This design was run with a modified .lib file in place of the original IHP SG13G2 PDK's. Gate delays, capacitances and power were changed (see the excerpt below), so these are not the results of the original IHP SG13G2. The PDK's .lef, .gds and wire RC files are unchanged.

**src/rtl/decrypt_pkg.sv**
```systemverilog
// Shared constants, FSM state encoding and LFSR step for the message-decryption engine.
package decrypt_pkg;

    localparam int MSG_BASE = 64;
    localparam int OUT_LEN  = 54;
    localparam int PRE_MIN  = 10;
    localparam int NUM_TAPS = 9;

    // Candidate feedback patterns, tried in this order during the tap search.
    localparam logic [6:0] TAP_TABLE [0:NUM_TAPS-1] = '{
        7'h60, 7'h48, 7'h78, 7'h72, 7'h6A, 7'h69, 7'h5C, 7'h7E, 7'h7B
    };

    typedef enum logic [2:0] {
        ST_IDLE,
        ST_SEED,
        ST_SEARCH,
        ST_SCAN,
        ST_WRITE,
        ST_DONE
    } state_t;

    function automatic logic [6:0] lfsr_next(input logic [6:0] s, input logic [6:0] taps);
        return {s[5:0], ^(s & taps)};
    endfunction

endpackage

```
**src/rtl/data_mem.sv**
```systemverilog
// 256x8 data memory: combinational read port, synchronous write port, no reset.
module data_mem (
    input  logic       clk,
    input  logic       we,
    input  logic [7:0] waddr,
    input  logic [7:0] wdata,
    input  logic [7:0] raddr,
    output logic [7:0] rdata
);

    logic [7:0] core [0:255];

    always_ff @(posedge clk) begin
        if (we) core[waddr] <= wdata;
    end

    assign rdata = core[raddr];

endmodule

```
**src/rtl/top_level.sv**
```systemverilog
// Decryption engine: recovers LFSR seed/taps from the padded block at DM[64..127],
// strips leading spaces and writes 54 result bytes to DM[0..53]. Optional macro: PARITY_CHECK_EN.
//
// state     | meaning
// ----------+-------------------------------------------------------------
// ST_IDLE   | waiting for Start to fall after having been high
// ST_SEED   | latch seed from DM[64]
// ST_SEARCH | try each candidate tap pattern against DM[65..73]
// ST_SCAN   | rewind to seed, skip leading plaintext spaces to find k
// ST_WRITE  | write 54 decrypted bytes starting at plain[k] into DM[0..]
// ST_DONE   | Ack high until Start rises
module top_level
    import decrypt_pkg::*;
(
    input  logic Clk,
    input  logic Reset,
    input  logic Start,
    output logic Ack
);

    state_t     state;
    logic       start_q;
    logic [6:0] seed;
    logic [6:0] lfsr;
    logic [6:0] taps;
    logic [3:0] cand;
    logic [3:0] step;
    logic [6:0] idx;
    logic [5:0] wr_addr;

    logic [7:0] rd_addr;
    logic [7:0] rd_data;
    logic       mem_we;
    logic [7:0] mem_wdata;
    logic [6:0] plain;
    logic       par_err;
    logic [6:0] lfsr_srch;
    logic [6:0] lfsr_run;

    data_mem DM (
        .clk   (Clk),
        .we    (mem_we),
        .waddr ({2'b00, wr_addr}),
        .wdata (mem_wdata),
        .raddr (rd_addr),
        .rdata (rd_data)
    );

    always_comb begin
        rd_addr = 8'(MSG_BASE);
        case (state)
            ST_SEARCH:         rd_addr = 8'(MSG_BASE) + 8'(step);
            ST_SCAN, ST_WRITE: rd_addr = 8'(MSG_BASE) + 8'(idx);
            default:           rd_addr = 8'(MSG_BASE);
        endcase
    end

`ifdef PARITY_CHECK_EN
    assign par_err = ^rd_data;
`else
    logic unused_bit7;
    assign unused_bit7 = rd_data[7];
    assign par_err     = 1'b0;
`endif

    assign plain     = rd_data[6:0] ^ lfsr;
    assign lfsr_srch = lfsr_next(lfsr, TAP_TABLE[cand]);
    assign lfsr_run  = lfsr_next(lfsr, taps);

    // Past the end of the 64-byte block the output is padded with spaces (0x00).
    assign mem_we    = (state == ST_WRITE);
    assign mem_wdata = idx[6] ? 8'h00 : {par_err, plain};

    always_ff @(posedge Clk or negedge Reset) begin
        if (!Reset) begin
            state   <= ST_IDLE;
            start_q <= 1'b0;
            seed    <= '0;
            lfsr    <= '0;
            taps    <= '0;
            cand    <= '0;
            step    <= '0;
            idx     <= '0;
            wr_addr <= '0;
            Ack     <= 1'b0;
        end else begin
            start_q <= Start;
            case (state)
                ST_IDLE: begin
                    if (!Start && start_q) state <= ST_SEED;
                end

                ST_SEED: begin
                    seed  <= rd_data[6:0];
                    lfsr  <= rd_data[6:0];
                    cand  <= '0;
                    step  <= 4'd1;
                    state <= ST_SEARCH;
                end

                ST_SEARCH: begin
                    if (rd_data[6:0] == lfsr_srch) begin
                        if (step == 4'(PRE_MIN - 1)) begin
                            taps  <= TAP_TABLE[cand];
                            lfsr  <= seed;
                            idx   <= '0;
                            state <= ST_SCAN;
                        end else begin
                            lfsr <= lfsr_srch;
                            step <= step + 4'd1;
                        end
                    end else begin
                        lfsr <= seed;
                        step <= 4'd1;
                        if (cand == 4'(NUM_TAPS - 1)) begin
                            // No candidate reproduced the pad: fall back to the first entry.
                            taps  <= TAP_TABLE[0];
                            idx   <= '0;
                            state <= ST_SCAN;
                        end else begin
                            cand <= cand + 4'd1;
                        end
                    end
                end

                ST_SCAN: begin
                    if (idx == 7'd64 || plain != 7'd0 || par_err) begin
                        wr_addr <= '0;
                        state   <= ST_WRITE;
                    end else begin
                        idx  <= idx + 7'd1;
                        lfsr <= lfsr_run;
                    end
                end

                ST_WRITE: begin
                    idx  <= idx + 7'd1;
                    lfsr <= lfsr_run;
                    if (wr_addr == 6'(OUT_LEN - 1)) begin
                        Ack   <= 1'b1;
                        state <= ST_DONE;
                    end else begin
                        wr_addr <= wr_addr + 6'd1;
                    end
                end

                ST_DONE: begin
                    if (Start && !start_q) begin
                        Ack   <= 1'b0;
                        state <= ST_IDLE;
                    end
                end

                default: state <= ST_IDLE;
            endcase
        end
    end

endmodule

```
**config.mk**
```make
export PLATFORM = ihp-sg13g2
export DESIGN_NAME = top_level
export DESIGN_NICKNAME = d
export VERILOG_FILES = /design/src/rtl/decrypt_pkg.sv /design/src/rtl/data_mem.sv /design/src/rtl/top_level.sv
export SDC_FILE = /design/constraint.sdc
export NUM_CORES = 1
export LEC_CHECK = 0
export BUFFER_PORTS_ARGS = -buffer_cell sg13g2_buf_2
export CAP_MARGIN = 20
export CORE_UTILIZATION = 29
export CTS_CLUSTER_DIAMETER = 40
export CTS_CLUSTER_SIZE = 8
export DETAILED_ROUTE_END_ITERATION = 16
export LIB_FILES = /design/modified/sg13g2_stdcell_typ_1p20V_25C.lib
export PLACE_DENSITY = 0.67
export REMOVE_ABC_BUFFERS = 1
export SETUP_SLACK_MARGIN = 0.15
export SYNTH_ARGS = -nofsm -noshare
export SYNTH_HDL_FRONTEND = slang
export SYNTH_SLANG_ARGS = --single-unit
```
**constraint.sdc**
```tcl
create_clock -name Clk -period 2.2 [get_ports Clk]
set_input_delay 0.22 -clock Clk [delete_from_list [all_inputs] [get_ports Clk]]
set_output_delay 0.22 -clock Clk [all_outputs]
set_load 0.01 [all_outputs]
```
**ihp-sg13g2_excerpts/config.mk**
```make
# From ihp-sg13g2/config.mk (excerpt)
# The design's config.mk overrides what is set with ?=.
export DONT_USE_CELLS += \
sg13g2_lgcp_1 \
sg13g2_sighold \
sg13g2_slgcp_1 \
sg13g2_dfrbp_2
export CORE_MARGIN ?= 17.5
export PLACE_DENSITY ?= 0.65
export MIN_ROUTING_LAYER    ?= Metal2
export MAX_ROUTING_LAYER    ?= Metal5
```
**ihp-sg13g2_excerpts/tech.lef**
```lef
# From ihp-sg13g2/lef/sg13g2_tech.lef (excerpt)
LAYER Metal2
  TYPE ROUTING ;
  DIRECTION VERTICAL ;
  PITCH 0.48 ;
  WIDTH 0.20 ;
END Metal2
LAYER Metal3
  TYPE ROUTING ;
  DIRECTION HORIZONTAL ;
  PITCH 0.42 ;
  WIDTH 0.20 ;
END Metal3
LAYER Metal4
  TYPE ROUTING ;
  DIRECTION VERTICAL ;
  PITCH 0.48 ;
  WIDTH 0.20 ;
END Metal4
LAYER Metal5
  TYPE ROUTING ;
  DIRECTION HORIZONTAL ;
  PITCH 0.42 ;
  WIDTH 0.20 ;
END Metal5
# From ihp-sg13g2/lef/sg13g2_stdcell.lef (excerpt)
SITE CoreSite
  CLASS CORE ;
  SIZE 0.48 BY 3.78 ;
END CoreSite
```
**ihp-sg13g2_excerpts/setRC.tcl**
```tcl
# From ihp-sg13g2/setRC.tcl (excerpt)
# kohm/um and pF/um, for estimates until the routed wires are extracted.
set_layer_rc -layer Metal2 -resistance 2.53519E-03 -capacitance 1.69121E-04
set_layer_rc -layer Metal3 -resistance 1.54329E-03 -capacitance 1.82832E-04
set_layer_rc -layer Metal4 -resistance 6.31424E-04 -capacitance 1.66454E-04
set_layer_rc -layer Metal5 -resistance 6.84051E-04 -capacitance 8.57431E-05
set_wire_rc -signal -resistance 2.07259E-03 -capacitance 1.73072E-04
set_wire_rc -clock -resistance 2.48603E-03 -capacitance 1.44812E-04
```
**ihp-sg13g2_excerpts/modified/cells.lib**
```liberty
/* Modified .lib (not the original IHP SG13G2 values) */
/* An excerpt, not the whole library; the values are the modified ones that the flow read. It holds,
   for a selection of cell families, the type with the most instances after synthesis of run 1. It
   also covers part of the worst setup path after layout of run 1. Some of that path's arcs have
   their delay table, with only the index points near the path's slews and loads. Of an arc's
   conditions, only those that set its delay on the path are kept. Further tables are examples, with
   their first few index points only. Other cells, attributes and tables are omitted. */
/* /design/modified/sg13g2_stdcell_typ_1p20V_25C.lib (modified) */
library (sg13g2_stdcell_typ_1p20V_25C) {
  delay_model : table_lookup;
  capacitive_load_unit (1,pf);
  leakage_power_unit : "1pW";
  time_unit : "1ns";
  voltage_unit : "1V";
  nom_voltage : 1.2;
  power_lut_template (POWER_7x7ds1) {
    variable_1 : input_transition_time;
    variable_2 : total_output_net_capacitance;
  }
  lu_table_template (TIMING_DELAY_7x7ds1) {
    variable_1 : input_net_transition;
    variable_2 : total_output_net_capacitance;
  }
  power_lut_template (passive_POWER_7x1ds1) {
    variable_1 : input_transition_time;
  }
  cell (sg13g2_a21oi_1) {
    area : 9.072;
    cell_leakage_power : 60.6728;
    pin (Y) {
      direction : "output";
      function : "!((A1*A2)+B1)";
    }
    pin (A1) {
      direction : "input";
      capacitance : 0.00406879;
    }
    pin (A2) {
      direction : "input";
      capacitance : 0.00411681;
    }
    pin (B1) {
      direction : "input";
      capacitance : 0.00388569;
    }
  }
  cell (sg13g2_a22oi_1) {
    area : 10.8486;
    pin (Y) {
      direction : "output";
      function : "!((A1*A2)+(B1*B2))";
      timing () {
        related_pin : "B2";
        timing_sense : negative_unate;
        timing_type : combinational;
        when : "(A1 * !A2)";
        cell_fall (TIMING_DELAY_7x7ds1) {
          index_1 ("0.174, 0.3294");
          index_2 ("0.001, 0.0234");
          values ( \
            "0.0890146, 0.247832", \
            "0.112298, 0.315664" \
          );
        }
      }
    }
    pin (A1) {
      direction : "input";
      capacitance : 0.00418987;
    }
    pin (A2) {
      direction : "input";
      capacitance : 0.00417918;
    }
    pin (B1) {
      direction : "input";
      capacitance : 0.00410112;
    }
    pin (B2) {
      direction : "input";
      capacitance : 0.00407078;
    }
  }
  cell (sg13g2_and2_1) {
    area : 9.072;
    cell_leakage_power : 107.336;
    pin (X) {
      direction : "output";
      function : "(A*B)";
      timing () {
        related_pin : "A";
        timing_sense : positive_unate;
        timing_type : combinational;
        cell_rise (TIMING_DELAY_7x7ds1) {
          index_1 ("0.0186, 0.0966");
          index_2 ("0.001, 0.0234");
          values ( \
            "0.0775681, 0.158046", \
            "0.11523, 0.196847" \
          );
        }
      }
    }
    pin (A) {
      direction : "input";
      capacitance : 0.00264426;
    }
    pin (B) {
      direction : "input";
      capacitance : 0.00263756;
    }
  }
  cell (sg13g2_buf_1) {
    area : 7.2576;
    cell_leakage_power : 41.9205;
    pin (X) {
      direction : "output";
      function : "A";
      timing () {
        related_pin : "A";
        timing_sense : positive_unate;
        timing_type : combinational;
        cell_rise (TIMING_DELAY_7x7ds1) {
          index_1 ("0.174, 0.3294");
          index_2 ("0.001, 0.0234, 0.039");
          values ( \
            "0.170212, 0.280078, 0.351523", \
            "0.217969, 0.332435, 0.403745" \
          );
        }
      }
    }
    pin (A) {
      direction : "input";
      capacitance : 0.00221812;
    }
  }
  cell (sg13g2_dfrbpq_1) {
    area : 48.9888;
    cell_leakage_power : 306.31;
    pin (Q) {
      direction : "output";
      function : "IQ";
      timing () {
        related_pin : "CLK";
        timing_sense : non_unate;
        timing_type : rising_edge;
        cell_rise (TIMING_DELAY_7x7ds1) {
          index_1 ("0.0186, 0.0966, 0.174");
          index_2 ("0.001, 0.0234, 0.039, 0.0648");
          values ( \
            "0.153186, 0.217125, 0.259575, 0.330007", \
            "0.190005, 0.254508, 0.297071, 0.367153", \
            "0.215161, 0.279545, 0.322098, 0.392169" \
          );
        }
      }
    }
    pin (CLK) {
      direction : "input";
      capacitance : 0.00321283;
      internal_power () {
        rise_power (passive_POWER_7x1ds1) {
          index_1 ("0.0186, 0.0966");
          values ( \
            "0.0146922, 0.0141785" \
          );
        }
      }
    }
    pin (D) {
      direction : "input";
      capacitance : 0.00164676;
    }
    pin (RESET_B) {
      direction : "input";
      capacitance : 0.00590053;
    }
    ff (IQ,IQN) {
      clear : "RESET_B'";
      clocked_on : "CLK";
      next_state : "D";
    }
  }
  cell (sg13g2_inv_1) {
    area : 5.4432;
    cell_leakage_power : 23.9412;
    pin (Y) {
      direction : "output";
      function : "!(A)";
      timing () {
        related_pin : "A";
        timing_sense : negative_unate;
        timing_type : combinational;
        cell_rise (TIMING_DELAY_7x7ds1) {
          index_1 ("0.0186, 0.0966");
          index_2 ("0.001, 0.0234");
          values ( \
            "0.0203591, 0.0840479", \
            "0.0394351, 0.126105" \
          );
        }
      }
    }
    pin (A) {
      direction : "input";
      capacitance : 0.00321154;
    }
  }
  cell (sg13g2_mux2_1) {
    area : 18.144;
    cell_leakage_power : 115.779;
    pin (X) {
      direction : "output";
      function : "(!S*A0)+(S*A1)";
      timing () {
        related_pin : "A0";
        timing_sense : positive_unate;
        timing_type : combinational;
        cell_fall (TIMING_DELAY_7x7ds1) {
          index_1 ("0.0186, 0.0966, 0.174");
          index_2 ("0.001, 0.0234");
          values ( \
            "0.166187, 0.293463", \
            "0.220219, 0.34936", \
            "0.261153, 0.394172" \
          );
        }
      }
    }
    pin (A0) {
      direction : "input";
      capacitance : 0.00297519;
    }
    pin (A1) {
      direction : "input";
      capacitance : 0.00308653;
    }
    pin (S) {
      direction : "input";
      capacitance : 0.00540383;
    }
  }
  cell (sg13g2_nand2_1) {
    area : 7.2576;
    cell_leakage_power : 41.4353;
    pin (Y) {
      direction : "output";
      function : "!(A*B)";
      timing () {
        related_pin : "A";
        timing_sense : negative_unate;
        timing_type : combinational;
        cell_rise (TIMING_DELAY_7x7ds1) {
          index_1 ("0.0186, 0.0966");
          index_2 ("0.001, 0.0234, 0.039");
          values ( \
            "0.0231724, 0.0885975, 0.132698", \
            "0.0445797, 0.132103, 0.177777" \
          );
        }
      }
      internal_power () {
        related_pin : "B";
        rise_power (POWER_7x7ds1) {
          index_1 ("0.0186, 0.0966");
          index_2 ("0.001, 0.0234, 0.039");
          values ( \
            "0.00239769, 0.00257904, 0.0025487", \
            "0.00221017, 0.00241171, 0.0024181" \
          );
        }
      }
    }
    pin (A) {
      direction : "input";
      capacitance : 0.00331882;
    }
    pin (B) {
      direction : "input";
      capacitance : 0.00342484;
    }
  }
  cell (sg13g2_nor2_1) {
    area : 7.2576;
    cell_leakage_power : 53.071;
    pin (Y) {
      direction : "output";
      function : "!(A+B)";
    }
    pin (A) {
      direction : "input";
      capacitance : 0.00343597;
    }
    pin (B) {
      direction : "input";
      capacitance : 0.00329854;
    }
  }
  cell (sg13g2_nor2b_1) {
    area : 9.072;
    pin (Y) {
      direction : "output";
      function : "!(A+!B_N)";
      timing () {
        related_pin : "B_N";
        timing_sense : positive_unate;
        timing_type : combinational;
        cell_rise (TIMING_DELAY_7x7ds1) {
          index_1 ("0.0966, 0.174, 0.3294");
          index_2 ("0.001, 0.0234, 0.039");
          values ( \
            "0.123352, 0.277272, 0.382656", \
            "0.148577, 0.302709, 0.408054", \
            "0.184462, 0.339526, 0.445116" \
          );
        }
      }
    }
    pin (A) {
      direction : "input";
      capacitance : 0.00330353;
    }
    pin (B_N) {
      direction : "input";
      capacitance : 0.0025605;
    }
  }
  cell (sg13g2_o21ai_1) {
    area : 9.072;
    cell_leakage_power : 74.7176;
    pin (Y) {
      direction : "output";
      function : "!((A1+A2)*B1)";
      timing () {
        related_pin : "A2";
        timing_sense : negative_unate;
        timing_type : combinational;
        cell_rise (TIMING_DELAY_7x7ds1) {
          index_1 ("0.0186, 0.0966, 0.174");
          index_2 ("0.001, 0.0234");
          values ( \
            "0.0573141, 0.212037", \
            "0.0861395, 0.246952", \
            "0.106371, 0.281059" \
          );
        }
      }
      internal_power () {
        related_pin : "B1";
        rise_power (POWER_7x7ds1) {
          index_1 ("0.0186, 0.0966");
          index_2 ("0.001, 0.0234");
          values ( \
            "0.00276182, 0.00359934", \
            "0.00251171, 0.00321443" \
          );
        }
      }
    }
    pin (A1) {
      direction : "input";
      capacitance : 0.00445045;
    }
    pin (A2) {
      direction : "input";
      capacitance : 0.00440959;
    }
    pin (B1) {
      direction : "input";
      capacitance : 0.00423671;
    }
  }
  cell (sg13g2_or2_1) {
    area : 9.072;
    cell_leakage_power : 49.4048;
    pin (X) {
      direction : "output";
      function : "(A+B)";
      timing () {
        related_pin : "A";
        timing_sense : positive_unate;
        timing_type : combinational;
        cell_rise (TIMING_DELAY_7x7ds1) {
          index_1 ("0.0186, 0.0966, 0.174");
          index_2 ("0.001, 0.0234, 0.039");
          values ( \
            "0.072713, 0.15782, 0.213848", \
            "0.120654, 0.206436, 0.262533", \
            "0.151571, 0.238475, 0.294519" \
          );
        }
      }
    }
    pin (A) {
      direction : "input";
      capacitance : 0.00301187;
    }
    pin (B) {
      direction : "input";
      capacitance : 0.00280249;
    }
  }
  cell (sg13g2_xnor2_1) {
    area : 14.5152;
    cell_leakage_power : 74.0115;
    pin (Y) {
      direction : "output";
      function : "!(A^B)";
      timing () {
        related_pin : "A";
        timing_sense : non_unate;
        timing_type : combinational;
        cell_rise (TIMING_DELAY_7x7ds1) {
          index_1 ("0.0186, 0.0966, 0.174");
          index_2 ("0.001, 0.0234");
          values ( \
            "0.0739787, 0.253524", \
            "0.111435, 0.297273", \
            "0.134704, 0.335059" \
          );
        }
      }
    }
    pin (A) {
      direction : "input";
      capacitance : 0.00747698;
    }
    pin (B) {
      direction : "input";
      capacitance : 0.00676745;
    }
  }
}
```
The following results are with the modified .lib, not the original.
[Cells and area after synthesis of run 1, for the excerpt's cell types]
Cells by type
  dfrbpq_1: number 40, area of all instances 1959.6 sq um
  nand2_1: number 27, area of all instances 196.0 sq um
  o21ai_1: number 22, area of all instances 199.6 sq um
  nor2_1: number 20, area of all instances 145.2 sq um
  inv_1: number 20, area of all instances 108.9 sq um
  a21oi_1: number 16, area of all instances 145.2 sq um
  a22oi_1: number 13, area of all instances 141.0 sq um
  mux2_1: number 9, area of all instances 163.3 sq um
  and2_1: number 7, area of all instances 63.5 sq um
  xnor2_1: number 6, area of all instances 87.1 sq um
  buf_1: number 5, area of all instances 36.3 sq um
  nor2b_1: number 4, area of all instances 36.3 sq um
  or2_1: number 4, area of all instances 36.3 sq um
  other types (17): number 56, area of all instances 622.3 sq um
  all cells: number 249, area of all instances 3940.4 sq um

[Slew, load and delay along the final worst setup path of run 1]
Extracted parasitics: loads include the wires, and delays are computed at the effective capacitance, not at the whole load.
Launch
  path kind: reg-to-reg
  clock arrival at the launching flip-flop: 0.3992 ns
Arc by arc
  dfrbpq_1: timing arc CLK to Q, edges rise to rise, wire delay to the input 0.0000 ns, slew at the input 0.0734 ns, fanout 6, load capacitance 0.0238 pF, arc delay 0.2442 ns
  nor2b_1: timing arc B_N to Y, edges rise to rise, wire delay to the input 0.0002 ns, slew at the input 0.1004 ns, fanout 5, load capacitance 0.0222 pF, arc delay 0.2702 ns
  nor2b_1: timing arc B_N to Y, edges rise to rise, wire delay to the input 0.0002 ns, slew at the input 0.2339 ns, fanout 5, load capacitance 0.0280 pF, arc delay 0.3481 ns
  buf_1: timing arc A to X, edges rise to rise, wire delay to the input 0.0004 ns, slew at the input 0.2846 ns, fanout 5, load capacitance 0.0258 pF, arc delay 0.3282 ns
  a22oi_1: timing arc B2 to Y, edges rise to fall, wire delay to the input 0.0004 ns, slew at the input 0.1849 ns, fanout 1, load capacitance 0.0037 pF, arc delay 0.1102 ns
  mux2_1: timing arc A0 to X, edges fall to fall, wire delay to the input 0.0000 ns, slew at the input 0.0958 ns, fanout 1, load capacitance 0.0051 pF, arc delay 0.2435 ns
  o21ai_1: timing arc A2 to Y, edges fall to rise, wire delay to the input 0.0000 ns, slew at the input 0.0710 ns, fanout 1, load capacitance 0.0053 pF, arc delay 0.1069 ns
At the end point
  arrival: 2.0517 ns
  required time: 2.4708 ns
  setup slack: 0.4191 ns

The following results are with the modified .lib, not the original.
==> run metrics, run 1 <==
Setup violations, final 0; final wirelength 5906 um; fraction of layout cells with a size suffix above 1 0.05970; Main synth FF type dfrbpq_1; slew margin rel. 0.8119; synthesis-to-layout area growth 5.847%; I/O Buffers 3; post-synthesis mux area share 0.04144; Final ANT Viol Nets 0; via count 1756; drt initial violations 82; post-layout net count 273; DRC violations left 0; critical path required time 2.47 ns; post-CTS sizing 0; VDD IR max 0.001850 V; antenna violations before repair 0; outcome completed; clock sinks 40; period utilisation layout 0.8095; Tot Pwr 1.611 mW; RSZ-0062 raised after global routing false; Startpoint Class flop; # fillers 885; max-fanout violation count 0; # diodes 0; Max Root-Sink Buffers 2; Root Driver buf_4; critical path class flop to flop; Leak 321.5 nW; total track usage 0.03719; clk slew on worst S/H paths 0.07 ns; min cycle time layout 1.781 ns; Total Die Area 22970 um^2; Die W 151.6 um; Mapped Cells 249; dpl ws 0.2471 ns; Max Fclk 561.5 MHz; Final Hold Vio Count 0; Fin Clk Skew 0.008952 ns; Final WS setup 0.4191 ns; synthesized flop and latch total 40; Synthesis Warnings 193; most frequent cells in the layout dfrbpq_1, nand2_1, o21ai_1; Max Slew Vio Count 0; Worst Setup End Kind flop; pwr dens 386.3 nW/um^2; Detail Placement HPWL 4383 um; Initial Util 0.2992; largest net degree at the start of global routing 9; H-tree Lvls 3; GP Congestion 0.4516; Top-Level Pins 4; most common cell after layout, fill and taps aside dfrbpq_1; first-pass GRT wire length 10040 um; Distinct cells, synth 30; post-DR wirelength/cell 22.04 um; Compound-Gate Fraction of Synth Area 0.1537; largest family of logic cells by synthesized area simple AND/OR/NAND/NOR gates; number of tapcells 0; sequential share of the synthesized area 0.4973; vias in the first global route 1828; Max-Cap Viols 0; GRT overflow 0; placement row count 30; Min-Delay Path Class input pin to async pin; TNS Setup 0 ns; Syn Area/Cell 15.83 um^2; Clock Latency Late Sink 0.40 ns; TritonCTS clock tree built; height of the die 151.6 um; worst-path fanout max 6; detailed-route vias per instance 6.552; Worst-Margin Slew 0.4717 ns; post-synthesis xor/xnor area fraction 0.03315; CORE AREA 13170 um^2; Post-Syn Area 3941 um^2; Inserted Clock Buffers 9; 1st-pass router iterations 4; simple-gate share of the synthesized area 0.2233; Critical Path AT 2.05 ns
-- critical path, stage by stage (launching register included) --
cell and delay (ns):
dfrbpq_1 0.24, nor2b_1 0.27, nor2b_1 0.35, buf_1 0.33, a22oi_1 0.11, mux2_1 0.24, o21ai_1 0.11
-- cell usage after synthesis, drive strengths merged, types with 7 or more instances --
| cell | instances | area (um^2) |
|---|---|---|
| a21oi | 16 | 145.2 |
| a22oi | 13 | 141.0 |
| and2 | 7 | 63.50 |
| buf | 10 | 92.53 |
| dfrbpq | 40 | 1960 |
| inv | 20 | 108.9 |
| mux2 | 9 | 163.3 |
| nand2 | 28 | 206.8 |
| nand2b | 8 | 72.58 |
| nand3 | 10 | 90.72 |
| nor2 | 20 | 145.2 |
| nor3 | 7 | 63.50 |
| o21ai | 22 | 199.6 |
-- layer usage --
layer   track usage  routed length, um  vias to the layer above
Metal3      0.06057               2634                       34
Metal1            -                  -                      927
Metal5            0                 16                        -
Metal2      0.09188               3117                      789
Metal4            0                138                        6
-- power by group --
group	switching [mW]	internal, mW
clock network	0.169	0.152
registers	0.000275	1.27
logic	0.0121	0.00580
-- sequential cells by signal (all words and copies together), names as in the netlist --
register	count
idx	7
lfsr	7
taps	7
wr_addr	6
cand	4
step	4
state	3
Ack	1
start_q	1
-- repair_timing --
action | CTS | global route
hold buffers | 1 | 0
setup endpoints to repair | 0 | 5
hold endpoints to repair | 1 | 0
setup buffers | 0 | 1
-- worst paths after layout --
path                                      start                   to  slack [ns]  cells past startpoint
setup / recovery           state[1]$_DFFE_PN0P_  step[3]$_DFFE_PN0P_        0.42                      6
hold / removal                            Reset  step[3]$_DFFE_PN0P_        0.13                      1
setup reg to reg           state[1]$_DFFE_PN0P_  step[3]$_DFFE_PN0P_        0.42                      6
hold reg to reg             taps[6]$_DFFE_PN0P_  taps[6]$_DFFE_PN0P_        0.30                      1
max in group asynchronous                 Reset   idx[2]$_DFFE_PN0P_        1.38                      3
min in group Clk            taps[6]$_DFFE_PN0P_  taps[6]$_DFFE_PN0P_        0.30                      1
-- stage by stage --
step / area [um^2] / hold WS [ns] / instances / utilization
floorplan: 3848 / 0.2516 / 239 / -
global placement: 4001 / 0.2769 / 257 / 0.3037
detailed placement: 4001 / 0.2820 / 257 / 0.3037
CTS: 4148 / 0.1140 / 267 / 0.3149
global route: 4171 / 0.1018 / 268 / 0.3167
finish: 4171 / 0.1279 / 268 / 0.3167
-- area by class of cell --
type,instances,area [um^2],area share
multi-input cells,179,1780,0.4267
repair buffers,20,192.3,0.04611
clock buffers,9,130.6,0.03132
flip-flops and latches,40,1960,0.4698
inverters,20,108.9,0.02610
-- logic make-up after synthesis --
group,count (synthesis)
xor+xnor,9
buf+inv,30
mux,9
flops,40
simple gates,101
compound gates,60
(Power assumes the default switching activity.)
==> run 2, diff against run 1 <==
- ABC_AREA: not set -> 1
- PLACE_DENSITY: 0.67 -> 0.65
- clock period: 2.2 -> 1.7 ns (I/O delays scaled with it)
The following results are with the modified .lib, not the original.
==> run 2 against run 1 <==
Net effect: cell count rose by 23%; global-route usage rose by 0.20 points; via count rose by 7.7%; critical path depth did not move; sequential power rose by 30%; fmax rose by 30%; core utilization fell by 0.45 points; count of clock-buffer cells in the layout did not move; setup slack got worse by 0.092 ns; hold slack improved by 0.17 ns; power rose by 29%; sequential share of layout area fell by 2.0 points; highest routed layer unchanged.
==> run metrics, run 2 <==
Final Cell Area 4355 um^2 (+4.4%); synthesized flop and latch total 40 (unchanged); reg-to-reg critical path endpoint lfsr[4]$_DFFE_PN0P_; # diodes 0 (unchanged); number of tapcells 0 (unchanged); crit-path most repeated cell nand2_1; worst-path fanout max 7 (+1); Total Die Area 23860 um^2 (+3.8%); DRC violations left 0 (unchanged); TNS Setup 0 ns (unchanged); Main synth FF type dfrbpq_1; Fin Clk Skew 0.006233 ns (-0.002719 ns); Final Hold Vio Count 0 (unchanged); Tot Pwr 2.081 mW (+29%); antenna violations before repair 0 (unchanged); Synth area leader dfrbpq_1; first-pass GRT wire length 10630 um (+5.8%); I/O Buffers 3 (unchanged); Synth top area share 0.4735 (-0.02382); pwr dens 477.8 nW/um^2 (+24%); Non-Filler Instances 329 (+23%); Max Slew Vio Count 0 (unchanged); CORE AREA 13950 um^2 (+5.9%); VDD IR max 0.005458 V (+190%); max incr delay on CP 0.36 ns (about the same); largest net degree at the start of global routing 9 (unchanged); Max-Cap Viols 0 (unchanged); dpl ws 0.3758 ns (+0.1287 ns); total track usage 0.03915 (+0.001956); Post-Place Cells 319 (+24%); Setup violations, final 0 (unchanged); CP Cell Sequence nor2_2 -> nand2_1 -> nand2_1 -> o21ai_1 -> nand2_1 -> o21ai_1; outcome completed; Post-CTS Setup Bufs 0 (unchanged); Post-synth top cells nand2_1, dfrbpq_1, inv_1, nand3_1, o21ai_1; synth top area cells dfrbpq_1, nand2_1, nand3_1, o21ai_1, inv_1; count leader, synth nand2_1; drt initial violations 95 (+16%); GRT overflow 0 (unchanged); Distinct cells, synth 21 (-30%); Synthesis Warnings 193 (unchanged); worst path bufs/invs 0 (-1); vias in the first global route 1890 (+3.4%); Critical path origin state[0]$_DFFE_PN0P_; clk slew on worst S/H paths 0.07 ns (about the same); max-fanout violation count 0 (unchanged); register-to-register setup slack 0.33 ns (-0.09 ns); Inserted Clock Buffers 9 (unchanged); critical path required time 1.98 ns (-0.49 ns); fraction of layout cells with a size suffix above 1 0.1064 (+0.04668); fin util 0.3122 (-0.004492); Reg2Reg Depth 6 (unchanged); placement row count 31 (+3.3%); synthesis-to-layout area growth 5.217%; min cycle time layout 1.373 ns (-0.4078 ns); slew margin rel. 0.8219 (+0.01001); Leak 342.7 nW (+6.6%); Syn Area/Cell 13.35 um^2 (-16%); RR Startpoint state[0]$_DFFE_PN0P_; RSZ-0062 raised after global routing false; Root Driver buf_4; # fillers 936 (+5.8%); Final WS setup 0.3269 ns (-0.09220 ns); instance area after placement 4208 um^2 (+5.2%); Max Root-Sink Buffers 2 (unchanged); TritonCTS clock tree built; area occupied by multi-input gates 1914 um^2 (+7.5%); Critical Path AT 1.65 ns (-0.40 ns); via count 1891 (+7.7%); worst hold slack 0.3017 ns (+0.1738 ns); Clock Latency Late Sink 0.41 ns (about the same); crit-path leading delay family simple AND/OR/NAND/NOR gates; final wirelength 6201 um (+5.0%); end of the critical path lfsr[4]$_DFFE_PN0P_; Die W 154.5 um (+1.9%); height of the die 154.5 um (+1.9%); register area 1960 um^2 (unchanged); Post-Syn Area 4139 um^2 (+5.0%); Min-Delay Path Class flop to flop; critical path class flop to flop; post-DR wirelength/cell 18.85 um (-14%); period utilisation layout 0.8077 (-0.001789); detailed-route vias per instance 5.748 (-12%); Max Fclk 728.3 MHz (+30%); total stage count of the critical path 6 (unchanged); post-layout net count 334 (+22%); H-tree Lvls 3 (unchanged); CP max stage cell o21ai_1; Worst Setup End Kind flop; most frequent cells in the layout nand2_1, dfrbpq_1, inv_1; Worst-Margin Slew 0.4466 ns (-0.02510 ns); clock sinks 40 (unchanged); Startpoint Class flop; Top-Level Pins 4 (unchanged); most common cell after layout, fill and taps aside nand2_1; Largest regs idx x7, lfsr x7, taps x7; 1st-pass router iterations 4 (unchanged); sequential share of the synthesized area 0.4735 (-0.02382); Final ANT Viol Nets 0 (unchanged); Detail Placement HPWL 4780 um (+9.1%); Initial Util 0.2967 (-0.002477); Mapped Cells 310 (+24%); GP Congestion 0.4531 (+0.33%)
[run 2: kinds of logic after synthesis]
logic type,count (synthesis),share of synthesized area
AOI/OAI and AO/OA,34,0.07541
xor gates and xnor gates,5,0.01754
buffers and inverters,44,0.06401
DFF,40,0.4735
and+or+nand+nor,187,0.3696
[run 2: worst register-to-register path, delay by kind of cell, from the launching register on]
kind,cells,stage delay (ns)
and+or+nand+nor,4,0.53
DFF,1,0.29
AOI/OAI and AO/OA,2,0.43
[run 2: area by class of cell]
cell class,count,share of cell area
Timing Repair Buffer,11,0.02167
Sequential cell,40,0.4500
Clock buffer,9,0.03000
Multi-Input combinational cell,226,0.4396
Inverter,43,0.05875
[run 2: worst min-delay path by stage]
stage | startpoint | end | depth (start not counted) | slack (ns)
5_1_grt | Reset | idx[5]$_DFFE_PN0P_ | 2 | 0.33
3_3_place_gp | taps[6]$_DFFE_PN0P_ | taps[6]$_DFFE_PN0P_ | 1 | 0.28
6_report | taps[6]$_DFFE_PN0P_ | taps[6]$_DFFE_PN0P_ | 1 | 0.30
4_1_cts | taps[6]$_DFFE_PN0P_ | taps[6]$_DFFE_PN0P_ | 1 | 0.31
3_5_place_dp | taps[6]$_DFFE_PN0P_ | taps[6]$_DFFE_PN0P_ | 1 | 0.29
2_1_floorplan | Start | start_q$_DFF_PN0_ | 0 | 0.20
[run 2: what timing repair did]
item / CTS / global route
hold endpoints to repair: 1 / 0
setup endpoints to repair: 0 / 0
hold buffers: 1 / 0
gates resized for setup: 0 / 0
[run 2: metal layers]
layer | global-route usage | wire [um] | up-vias
Metal4 | 0.003453 | 128 | 3
Metal3 | 0.06070 | 2679 | 21
Metal1 | - | - | 1052
Metal5 | 0 | 16 | -
Metal2 | 0.09707 | 3376 | 815
[run 2: power breakdown]
part	switching (mW)	internal (mW)
sequential	0.000302	1.65
combinational	0.0158	0.00605
clock	0.216	0.197
==> run 3, diff against run 2 <==
- ABC_AREA: 1 -> 0
- PLACE_DENSITY: 0.65 -> 0.67
- clock period: 1.7 -> 1.4 ns (I/O delays scaled with it)
The following results are with the modified .lib, not the original.
==> run 3 against run 2 <==
Net effect: the run now ends with negative setup slack unresolved; critical endpoint is now state[1]$_DFFE_PN0P_; non-clock buffer count rose by 101; cell count rose by 9.4%; critical path depth rose by 3; power rose by 22%.
==> run metrics, run 3 (synthesis results as in run 1) <==
outcome finished with violations; failing checks negative setup slack; # diodes 0 (unchanged); Inserted Clock Buffers 9 (unchanged); TritonCTS clock tree built; Final WS setup -0.2889 ns (-0.6158 ns); placement row count 30 (-3.2%); GP Congestion 0.4550 (+0.42%); Largest regs idx x7, lfsr x7, taps x7; Max-Cap Viols 0 (unchanged); first-pass GRT wire length 11490 um (+8.1%); CP Cell Sequence nor4_2 -> nand2_2 -> buf_1 -> buf_8 -> nor2_2 -> buf_1 -> nand2_1 -> nand2_2 -> mux2_1; detailed-route vias per instance 5.603 (-2.5%); Min-Delay Path Class input pin to async pin; largest net degree at the start of global routing 9 (unchanged); Detail Placement HPWL 4950 um (+3.5%); Critical Path AT 1.98 ns (+0.33 ns); dpl ws -0.2965 ns (-0.6722 ns); height of the die 151.6 um (-1.9%); total track usage 0.04257 (+0.003425); clock sinks 40 (unchanged); final wirelength 6825 um (+10%); Root Driver buf_4; Startpoint Class flop; Clock Latency Late Sink 0.41 ns (about the same); clk slew on worst S/H paths 0.07 ns (about the same); pwr dens 495.2 nW/um^2 (+3.6%); Setup violations, final 29 (+29); most frequent cells in the layout buf_1, dfrbpq_1, o21ai_1; CORE AREA 13170 um^2 (-5.6%); max incr delay on CP 0.29 ns (-0.07 ns); # fillers 835 (-11%); critical path class flop to flop; Non-Filler Instances 360 (+9.4%); RSZ-0062 raised after global routing true; post-layout net count 365 (+9.3%); Final ANT Viol Nets 0 (unchanged); Initial Util 0.2992 (+0.002477); synthesis-to-layout area growth 29.74%; Max Root-Sink Buffers 2 (unchanged); Max Fclk 592.1 MHz (-19%); max-fanout violation count 0 (unchanged); DRC violations left 0 (unchanged); TNS Setup -4.394 ns (-4.394 ns); Metal2 wire length 3885 um (+15%); drt initial violations 82 (-14%); post-DR wirelength/cell 18.96 um (+0.59%); 1st-pass router iterations 4 (unchanged); VDD IR max 0.01179 V (+120%); fraction of layout cells with a size suffix above 1 0.1917 (+0.08528); Leak 292.6 nW (-15%); I/O Buffers 3 (unchanged); Die W 151.6 um (-1.9%); CP max stage cell mux2_1; Worst Setup End Kind flop; min cycle time layout 1.689 ns (+0.3158 ns); via count 2017 (+6.7%); period utilisation layout 1.206 (+0.3986); Worst-Margin Slew 0.3453 ns (-0.1013 ns); Fin Clk Skew 0.01123 ns (+0.004999 ns); slew margin rel. 0.8623 (+0.04038); Post-Place Cells 338 (+6.0%); WL Metal4 81 um (-37%); most common cell after layout, fill and taps aside buf_1; Metal3 wire len 2858 um (+6.7%); Max Slew Vio Count 0 (unchanged); Total Die Area 22970 um^2 (-3.7%); Top-Level Pins 4 (unchanged); number of tapcells 0 (unchanged); worst-path fanout max 4 (-3); critical path required time 1.69 ns (-0.29 ns); Final Hold Vio Count 0 (unchanged); vias in the first global route 2101 (+11%); GRT overflow 0 (unchanged); H-tree Lvls 3 (unchanged); antenna violations before repair 0 (unchanged)
==> run 3: through the flow <==
stage | utilization | power (mW) | hold slack (ns) | area (um^2)
6_report | 0.3882 | 2.532 | 0.08270 | 5113
3_3_place_gp | 0.3544 | 2.065 | 0.2770 | 4668
3_5_place_dp | 0.3544 | 2.065 | 0.2801 | 4668
5_1_grt | 0.3882 | 2.599 | 0.04522 | 5113
2_1_floorplan | - | 2.044 | 0.1716 | 3848
4_1_cts | 0.3760 | 2.550 | 0.06837 | 4953
==> run 3: path summary, 6_finish.rpt <==
check,from,to,slack [ns],cells past startpoint
max,lfsr[1]$_DFFE_PN0P_,state[1]$_DFFE_PN0P_,-0.29,9
min,Reset,step[2]$_DFFE_PN0P_,0.08,1
max reg2reg,lfsr[1]$_DFFE_PN0P_,state[1]$_DFFE_PN0P_,-0.29,9
min reg2reg,taps[6]$_DFFE_PN0P_,taps[6]$_DFFE_PN0P_,0.30,1
max in group asynchronous,Reset,taps[4]$_DFFE_PN0P_,0.84,2
min in group Clk,Start,Ack$_DFFE_PN0P_,0.16,5
==> run 3: layout make-up <==
type,count,area [um^2],share of cell area
clock buffer,9,130.6,0.02555
inverter,20,108.9,0.02129
multi-input combinational,179,1923,0.3762
sequential,40,1967,0.3847
timing repair buffer,112,983.4,0.1923
==> run 3: routing by layer <==
metal,share of wire,vias up,track usage
Metal3,0.42,17,0.06626
Metal5,0,-,0
Metal1,-,1114,-
Metal2,0.57,886,0.1092
Metal4,0.012,0,0
==> run 3: what timing repair did <==
action,CTS,global route
pin swaps,12,8
hold endpoints to repair,1,0
setup buffers,8,4
hold buffers,1,0
gates resized for setup,19,27
endpoints found under the setup margin,38,38
==> run 3: power by group <==
group / switching [mW] / internal (mW)
registers: 0.000407 / 2.00
clock network: 0.265 / 0.239
logic: 0.0191 / 0.00746
total: 0.285 / 2.25
==> run 3: critical path, delay by kind of cell (launching register included) <==
kind | cells | cell delay, ns
buffers and inverters | 3 | 0.50
muxes | 1 | 0.29
DFF | 1 | 0.20
and+or+nand+nor | 5 | 0.59
